### config.mk
export PLATFORM = asap7
export DESIGN_NAME = uart_rx
export DESIGN_NICKNAME = d
export VERILOG_FILES = /design/src/rtl/uart_rx.sv
export SDC_FILE = /design/constraint.sdc
export NUM_CORES = 1
export LEC_CHECK = 0
export ABC_AREA = 1
export BUFFER_PORTS_ARGS = -buffer_cell BUFx2_ASAP7_75t_R
export CORE_ASPECT_RATIO = 0.5
export CORE_MARGIN = 2.5
export CORE_UTILIZATION = 55
export CORNER = TC
export DETAILED_ROUTE_END_ITERATION = 16
export HOLD_SLACK_MARGIN = 5.0
export PLACE_DENSITY = 0.81
export SYNTH_ARGS = -nofsm -noshare
export SYNTH_HDL_FRONTEND = slang
export SYNTH_SLANG_ARGS = --single-unit
### constraint.sdc
# times in ps, capacitances in fF
create_clock -name clk -period 269 [get_ports clk]
set_clock_uncertainty 15 [all_clocks]
set_input_delay 53.8 -clock clk [delete_from_list [all_inputs] [get_ports clk]]
set_output_delay 53.8 -clock clk [all_outputs]
set_load 5 [all_outputs]
### src/rtl/uart_rx.sv
// uart_rx: UART receiver, 1 start bit, DATA_BITS data bits LSB first, 1 stop bit,
// no parity. Received words are presented on an AXI-Stream master port backed
// by a single holding register. Framing errors and overruns are one-cycle pulses.
//
// Handshake: a word transfers on any rising clk edge where m_axis_tvalid and
// m_axis_tready are both 1. m_axis_tvalid is registered, never depends on
// m_axis_tready combinationally, and m_axis_tdata holds steady while it is 1.
//
// Optional build macro: UART_RX_MAJORITY_VOTE_EN. When defined, every sample
// decision is a 2-of-3 vote over the synchronized line at the sample cycle and
// the two cycles before it. When undefined, the single synchronized value is used.
//
// o_dbg_state exposes the receiver FSM state: 0=IDLE 1=START 2=DATA 3=STOP.
module uart_rx #(
    parameter int CLK_FREQ  = 100_000_000,
    parameter int BAUD_RATE = 9600,
    parameter int DATA_BITS = 8
) (
    input  logic                 clk,
    input  logic                 sreset,
    input  logic                 serial_data,
    input  logic                 m_axis_tready,
    output logic                 m_axis_tvalid,
    output logic [DATA_BITS-1:0] m_axis_tdata,
    output logic                 framing_error,
    output logic                 overrun,
    output logic [1:0]           o_dbg_state
);

    localparam int CLKS_PER_BIT = CLK_FREQ / BAUD_RATE;
    localparam int BAUD_W       = $clog2(CLKS_PER_BIT);
    localparam int BIT_W        = $clog2(DATA_BITS + 1);

    localparam logic [BAUD_W-1:0] HALF_M1  = BAUD_W'(CLKS_PER_BIT / 2 - 1);
    localparam logic [BAUD_W-1:0] FULL_M1  = BAUD_W'(CLKS_PER_BIT - 1);
    localparam logic [BIT_W-1:0]  BIT_LAST = BIT_W'(DATA_BITS - 1);

    // Reject configurations the bit timing cannot support
    generate
        if (CLKS_PER_BIT < 4) begin : g_bad_baud
            $error("uart_rx: CLK_FREQ/BAUD_RATE must be at least 4");
        end
        if (DATA_BITS < 1 || DATA_BITS > 16) begin : g_bad_width
            $error("uart_rx: DATA_BITS must be in 1..16");
        end
    endgenerate

    typedef enum logic [1:0] {
        IDLE  = 2'd0,
        START = 2'd1,
        DATA  = 2'd2,
        STOP  = 2'd3
    } state_t;

    state_t                r_state;
    logic [BAUD_W-1:0]     r_baud_ctr;
    logic [BIT_W-1:0]      r_bit_ctr;
    logic [DATA_BITS-1:0]  r_shift;
    logic [1:0]            r_sync;
    logic                  r_rx_prev;
    logic                  w_rx_s;
    logic                  w_sample;
    logic [DATA_BITS-1:0]  w_shift_next;

    assign w_rx_s      = r_sync[1];
    assign o_dbg_state = r_state;

    // Two-flop synchronizer for the asynchronous line plus a one-cycle delayed copy for edge detection
    always_ff @(posedge clk) begin
        if (sreset) begin
            r_sync    <= 2'b11;
            r_rx_prev <= 1'b1;
        end else begin
            r_sync    <= {r_sync[0], serial_data};
            r_rx_prev <= w_rx_s;
        end
    end

`ifdef UART_RX_MAJORITY_VOTE_EN
    // History of rx_s: bit 0 is fed from the first sync flop so it always equals rx_s,
    // bits 1 and 2 are rx_s one and two cycles earlier; the decision timing is unchanged.
    logic [2:0] r_hist;

    // Shift the synchronized line into the 3-sample history
    always_ff @(posedge clk) begin
        if (sreset) begin
            r_hist <= 3'b111;
        end else begin
            r_hist <= {r_hist[1:0], r_sync[0]};
        end
    end

    assign w_sample = (r_hist[0] & r_hist[1]) | (r_hist[0] & r_hist[2]) | (r_hist[1] & r_hist[2]);
`else
    assign w_sample = w_rx_s;
`endif

    // Next shift-register value: right shift with the new sample entering at the MSB
    always_comb begin
        w_shift_next                = r_shift >> 1;
        w_shift_next[DATA_BITS-1]   = w_sample;
    end

    // Receiver FSM, holding register and flag pulses
    always_ff @(posedge clk) begin
        if (sreset) begin
            r_state       <= IDLE;
            r_baud_ctr    <= '0;
            r_bit_ctr     <= '0;
            r_shift       <= '0;
            m_axis_tvalid <= 1'b0;
            m_axis_tdata  <= '0;
            framing_error <= 1'b0;
            overrun       <= 1'b0;
        end else begin
            framing_error <= 1'b0;
            overrun       <= 1'b0;

            // A handshake empties the holding register unless STOP reloads it below
            if (m_axis_tvalid && m_axis_tready) begin
                m_axis_tvalid <= 1'b0;
            end

            case (r_state)
                IDLE: begin
                    // Only a 1->0 transition starts a frame, so a line stuck low is ignored
                    if (r_rx_prev && !w_rx_s) begin
                        r_state    <= START;
                        r_baud_ctr <= '0;
                    end
                end

                START: begin
                    if (r_baud_ctr == HALF_M1) begin
                        r_baud_ctr <= '0;
                        if (w_sample) begin
                            r_state <= IDLE;
                        end else begin
                            r_state   <= DATA;
                            r_bit_ctr <= '0;
                        end
                    end else begin
                        r_baud_ctr <= r_baud_ctr + BAUD_W'(1);
                    end
                end

                DATA: begin
                    if (r_baud_ctr == FULL_M1) begin
                        r_baud_ctr <= '0;
                        r_shift    <= w_shift_next;
                        r_bit_ctr  <= r_bit_ctr + BIT_W'(1);
                        if (r_bit_ctr == BIT_LAST) begin
                            r_state <= STOP;
                        end
                    end else begin
                        r_baud_ctr <= r_baud_ctr + BAUD_W'(1);
                    end
                end

                STOP: begin
                    if (r_baud_ctr == FULL_M1) begin
                        r_baud_ctr <= '0;
                        r_state    <= IDLE;
                        if (!w_sample) begin
                            framing_error <= 1'b1;
                        end else if (!m_axis_tvalid || m_axis_tready) begin
                            m_axis_tdata  <= r_shift;
                            m_axis_tvalid <= 1'b1;
                        end else begin
                            overrun <= 1'b1;
                        end
                    end else begin
                        r_baud_ctr <= r_baud_ctr + BAUD_W'(1);
                    end
                end

                default: begin
                    r_state <= IDLE;
                end
            endcase
        end
    end

endmodule

==> impl_results.md, run 1 <==
* Status: finished, final reports clean
* Initial Util at 59.3%
* Worst-skew pair later-pin latency at 59 ps
* Worst Path Buf+Inv at 2
* Count of final setup violators at 0
* GPL Wtd Cong at approximately 0.50
* Number of remaining DRC errors at 0
* Average cell area after synthesis at approximately 0.13 sq um
* Leakage at 0.0439 uW
* Mapped Area at 37.0 sq um
* Rel. slew slack at approximately 76%
* Critical path type: flop to flop
* Via total after detailed routing at 2365
* CTS H-tree depth at 2
* CP max FO at 17
* P per Cell Area at 8960 nW/um^2
* Final HPWL DP at between 400 and 500 microns
* Max IR drop VDD at 3.11 mV
* Antenna viol nets, final at 0
* Drt first pass iters at 3
* Clock-pin slew on the worst setup and hold paths at 27 ps
* Number of global-route vias before repair at 2342
* CP Capture Type: flop
* Row count at 20
* Worst path cell trace: NAND2x2 -> NOR3x2 -> BUFx6f -> AND3x1 -> BUFx6f -> AOI21x1 -> OA21x2
* First-pass GRT wire length at 983 microns
* Clock tree sinks at 42
* Cells after synthesis at 291
* Dpl cells at 355
* Final Hold Fails at 0
* Core ar. at 62.4 sq um
* Slowest cell on the critical path: DFFHQNx2
* CTS tree: done
* WL per Instance at 1.63 microns
* Number of buffers created by CTS at 5
* Diode count at 0
* Die Span X at 16.6 microns
* Worst Path Required at between 300 and 400 ps
* Vias per std cell at between 6 and 7
* Cell mode on critical path: BUFx6f
* Setup_tns at 0 ps
* Worst hold path class: input pin to flop
* Gr ovfl total at 0
* I/O Buffers at 16
* Synthesis warning total at 1
* Worst-Margin Slew at 76.0 ps
* Period utilization at 98.3%
* Max Cap Viol at 0
* Delay-heaviest family, CP: flip-flops
* Share of cells above drive strength 1 at about two fifths
* Syn-to-layout area delta at 16.0%
* Ports at 17
* Gr usage total at 4.15%
* Minimum clock period at roughly 260 ps
* CP arrival at 297 ps
* Crit start category: flop
* Fin nets at 345
* Fmax at 3780 MHz
* Final Instance Count excl. Fillers at 382
* Pins Over Slew Limit at 0
* Commonest non-fill, non-tap cells in the layout: 45 x INVx1, 38 x DFFHQNx1, 29 x BUFx3, 24 x AOI21x1, 23 x NOR2x1
* Clock buffer depth at 2
* Most common cell after layout, fill and taps aside: INVx1
* Synthesized Nets at approximately 300
* Number of DRC markers in iteration 0 at 33
* Wirelength, routed at 621 microns
* Die Ht at 10.8 microns
* Sequential area share after synthesis at 33.1%
* Synth unique cells at 31
* Largest net degree at the start of global routing at 23
* Hold Slack at 11.4 ps
* Root Driver: BUFx4
* Flops & latches, synth at 42
* Full die area at 179 sq um
* Slowest stage delay, CP at 81 ps
## power breakdown
part           internal (uW)  leakage (uW)  switching (uW)  total [uW]
combinational           27.1        0.0334            43.7        70.9
clock                   53.5       0.00113            66.7         120
sequential               189       0.00941            4.80         193
## kinds of logic after synthesis
family | share of synthesized area, %
and+or+nand+nor | 33.9
buffers and inverters | 10.4
AOI/OAI and AO/OA | 17.7
DFF | 33.1
xor gates and xnor gates | 4.85
## per-layer routing
metal	wire, microns	GRT usage (%)
M3	335	9.29
M6	0	0
M7	0	0
M5	12	0.945
M4	49	1.72
M2	223	8.04
## synth_stat cells (all sizes together)
library cell	n	area [sq um]
OR4	3	0.306
AND4	1	0.102
OA21	12	1.22
AOI21	24	2.80
BUF	11	1.31
XNOR2	1	0.160
INV	54	2.55
OAI21	12	1.40
OR3	8	0.700
NAND3	10	1.87
NOR3	3	0.612
AND2	10	0.933
OR2	1	0.0875
DFFHQN	42	12.2
XOR2	10	1.63
NOR2	40	4.43
AO21	13	1.14
NAND2	30	2.97
AND3	6	0.525
## tightest hold or removal path, stage by stage
cell     delay, ps
BUFx2           18
INVx2           16
NAND2x1         11
## state kept, by name (all words and copies together) (netlist names)
signal / flops
m_axis_tvalid: 1
r_shift: 8
o_dbg_state: 2
r_bit_ctr: 4
r_sync: 2
r_rx_prev: 1
m_axis_tdata: 8
framing_error: 1
overrun: 1
r_baud_ctr: 14
## area by class of cell
class,count,area [sq um]
Sequential cell,42,12.3
Clock buffer,6,0.714
Clock inverter,2,0.190
Multi-Input combinational cell,184,21.1
Tap cell,40,1.17
Inverter,54,2.55
Fill cell,283,19.5
Timing Repair Buffer,54,4.94
## what timing repair did
item / in CTS / in global routing
hold buffers: 1 / 0
resized for setup: 1 / 9
setup buffers: 0 / 17
endpoints found under the setup margin: 2 / 25
hold endpoints to repair: 1 / 0
pin swaps: 0 / 9
cloned: 0 / 1
## per-stage QoR
step	area (sq um)	utilization, %	setup WS, ps	total power (uW)
4_1_cts	40.9	65.5	2.73	379
5_1_grt	42.9	68.8	-2.75	394
3_3_place_gp	39.9	63.9	3.55	266
6_report	42.9	68.8	4.71	385
3_5_place_dp	39.9	63.9	-2.14	267
2_1_floorplan	37.0	-	-2.27	259
## final timing paths
kind	start	end	slack, ps	depth (start not counted)
max	r_baud_ctr[6]	r_shift[3]	5	7
min	sreset	r_sync[1]	11	3
max reg2reg	r_baud_ctr[6]	r_shift[3]	5	7
min reg2reg	r_sync[0]	r_sync[1]	31	1
Note: power is estimated with default switching activity, not from simulation.
==> inputs of run 2 (changes only) <==
==> config.mk (replaced) <==
export PLATFORM = asap7
export DESIGN_NAME = uart_rx
export DESIGN_NICKNAME = d
export VERILOG_FILES = /design/src/rtl/uart_rx.sv
export SDC_FILE = /design/constraint.sdc
export NUM_CORES = 1
export LEC_CHECK = 0
export BUFFER_PORTS_ARGS = -buffer_cell BUFx2_ASAP7_75t_R
export CORE_ASPECT_RATIO = 0.5
export CORE_MARGIN = 2.5
export CORE_UTILIZATION = 53
export CORNER = TC
export DETAILED_ROUTE_END_ITERATION = 16
export HOLD_SLACK_MARGIN = 5.0
export PLACE_DENSITY = 0.76
export SYNTH_ARGS = -nofsm -noshare
export SYNTH_HDL_FRONTEND = slang
export SYNTH_SLANG_ARGS = --single-unit
==> run 2 against run 1 <==
The flow now finishes with violations (negative setup slack). Synthesized cell count is 27% lower. Final area is 18% lower. Setup slack worse by 38 ps. Critical path type unchanged. Register-to-register slack worse by 38 ps. Cell count is 18% lower.
==> impl_results.md, run 2 <==
* Flop pwr share at 57.7%
* Adder-cell share of the synthesized area at 0%
* Diode count at 0
* Final Instance Count excl. Fillers at around 310
* Fin nets at 280
* Syn-to-layout area delta at 24.8%
* WL per Instance at 1.70 microns
* R2R setup slack at -34 ps
* Clock buffer depth at 2
* Dpl cells at 293
* Psw at about 90 uW
* Most numerous cell in the Yosys netlist: DFFHQNx1
* Rel. slew slack at 78.1%
* I/O Buffers at 16
* Worst Path Required at slightly above 300 ps
* Sw frac at 27.2%
* Simple-gate share of the synthesized area at 30.7%
* Number of buffers created by CTS at 5
* Via total after detailed routing at 2057
* Fin util at between 70% and 80%
* FFs w/ async S/R, synth at 0%
* Mapped Area at approximately 28 sq um
* P per Cell Area at 9320 nW/um^2
* Share of power burned in combinational logic at between 10% and 20%
* Top FF cell, synth: DFFHQNx1
* RSZ-0062 raised after global routing: true
* Cells after synthesis at approximately 210
* Area leader, netlist: DFFHQNx1
* Wirelength, routed at 533 microns
* Max IR drop VDD at ~4.1 mV
* Final Hold Fails at 0
* Commonest non-fill, non-tap cells in the layout: 45 x BUFx3, 42 x DFFHQNx1, 28 x INVx1, 24 x BUFx2, 19 x NAND2x1
* CTS H-tree depth at 2
* Vias per std cell at 6.57
* Critical Path Source: r_baud_ctr[2]
* Critical path type: flop to flop
* Count of final setup violators at 38
* Worst-Margin Slew at 70.0 ps
* Largest regs: r_baud_ctr x14, m_axis_tdata x8, r_shift x8
* Fmax at 3300 MHz
* Worst setup endpoint: m_axis_tdata[5]
* R2R cell count at 6
* Max Cap Viol at 0
* Final HPWL DP at 387 microns
* Synthesis warning total at 1
* Synth top area cells: DFFHQNx1 43%, NAND2x1 5.9%, OA211x2 4.9%
* Max reg flops at 14
* XOR/XNOR Fraction of Synth Area at under 10%
* Crit start category: flop
* Full die area at roughly 160 sq um
* Sequential area share after synthesis at 43.2%
* CP max FO at 8
* Root Driver: BUFx2
* CP arrival at approximately 340 ps
* Gr ovfl total at 0
* Clock tree sinks at 42
* Worst hold path class: input pin to flop
* Post-synth top area share at 43.2%
* Average cell area after synthesis at 0.134 sq um
* Initial Util at approximately 57%
* Clk pwr share at 26.5%
* Crit Reg-Reg Startpoint: r_baud_ctr[2]
* Failing checks: negative setup slack
* Flops & latches, synth at 42
* Clock-pin slew on the worst setup and hold paths at 38 ps
* Period utilization at 113%
* CTS tree: done
* Leakage at 0.0390 uW
* Drt first pass iters at 4
* Reg-to-reg endpoint: m_axis_tdata[5]
* Gr usage total at between 4 and 5%
* Largest net degree at the start of global routing at 13
* Share of cells above drive strength 1 at a little under half
* Minimum clock period at slightly above 300 ps
* Status: complete, but fails checks
* Antenna viol nets, final at 0
* Synth unique cells at 30
* GPL Wtd Cong at 0.533
* Die Ht at about 10 microns
* Pins Over Slew Limit at 0
* Register bank with the most flops: r_baud_ctr
* CP Capture Type: flop
* Core ar. at 49.9 sq um
* Post-synthesis compound-gate area fraction at between 15 and 20%
* Largest family of logic cells by synthesized area: simple AND/OR/NAND/NOR gates
* Number of remaining DRC errors at 0
* P_int at 240 uW
* Synthesized Nets at about 220
* Row count at 18
* PnR worst setup slack at -33.7 ps
* First-pass GRT wire length at 842 microns
* Dpl cell area at 33.3 sq um
* Worst-skew pair later-pin latency at 55 ps
* Most common cell after layout, fill and taps aside: BUFx3
* Die Span X at 15.3 microns
* Commonest cells post-synth: 42 x DFFHQNx1, 29 x INVx1, 19 x NAND2x1
* Ports at 17
* Number of DRC markers in iteration 0 at 35
* Number of global-route vias before repair at 1923
* Post-route cell area at approximately 35 sq um
[run 2: what timing repair did]
action                                  in CTS  in global routing
endpoints found under the setup margin      38                 39
gates resized for setup                      5                  5
hold endpoints to repair                     2                  0
hold buffers                                 2                  0
cloned                                       2                  0
pin swaps                                   20                 17
setup buffers                                2                  6
[run 2: cells by family after synthesis]
group,after synthesis
flip-flops,42
XOR/XNOR,4
buffers and inverters,40
AND/OR/NAND/NOR,90
AO/OA/AOI/OAI,36
[run 2: power by group through the flow]
stage / sequential [uW] / combinational (uW) / clock, uW
floorplan: 200 / 34.2 / 0
global placement: 198 / 49.1 / 0
detailed placement: 199 / 49.9 / 0
CTS: 190 / 50.7 / 88.1
global route: 190 / 54.6 / 93.0
finish: 190 / 52.2 / 87.3
[run 2: critical path, stage by stage, from the launching register on]
cell and delay (ps):
DFFHQNx1 61, OR4x1 45, OR5x1 54, OR5x1 55
BUFx6f 28, AND2x2 22, OA21x2 23
[run 2: cell type report]
type	count	area, sq um
multi-input combinational	130	14.2
tap	36	1.05
inverter	29	1.28
fill	239	14.5
clock buffer	7	0.510
timing repair buffer	68	6.05
sequential	42	12.2
clock inverter	1	0.0729
[run 2: layer usage]
metal | up-vias | share of wire [%] | routed length, microns | global-route usage, %
M7 | - | 0 | 0 | 0
M4 | 16 | 6.4 | 34 | 1.22
M5 | 0 | 3.6 | 19 | 1.47
M2 | 1109 | 39 | 208 | 8.65
M1 | 852 | - | - | -
M6 | 0 | 0 | 0 | 0
M3 | 80 | 51 | 271 | 8.53
[run 2: stage by stage]
| step | hold slack [ps] | total power [uW] | TNS, ps | worst slack, ps |
|---|---|---|---|---|
| global route | 11.7 | 338 | -981 | -38.0 |
| CTS | 13.1 | 329 | -670 | -29.6 |
| floorplan | 30.7 | 234 | -1971 | -78.5 |
| detailed placement | 32.1 | 248 | -742 | -31.9 |
| finish | 13.7 | 330 | -787 | -33.7 |
| global placement | 32.4 | 248 | -661 | -29.5 |
[run 2: how the worst min path moves through the flow]
stage	start	endpoint	slack (ps)	cells after the start
2_1_floorplan	r_sync[0]	r_sync[1]	31	1
3_3_place_gp	r_sync[0]	r_sync[1]	32	1
3_5_place_dp	r_sync[0]	r_sync[1]	32	1
4_1_cts	sreset	m_axis_tvalid	13	3
5_1_grt	sreset	m_axis_tvalid	12	3
6_report	sreset	m_axis_tvalid	14	3
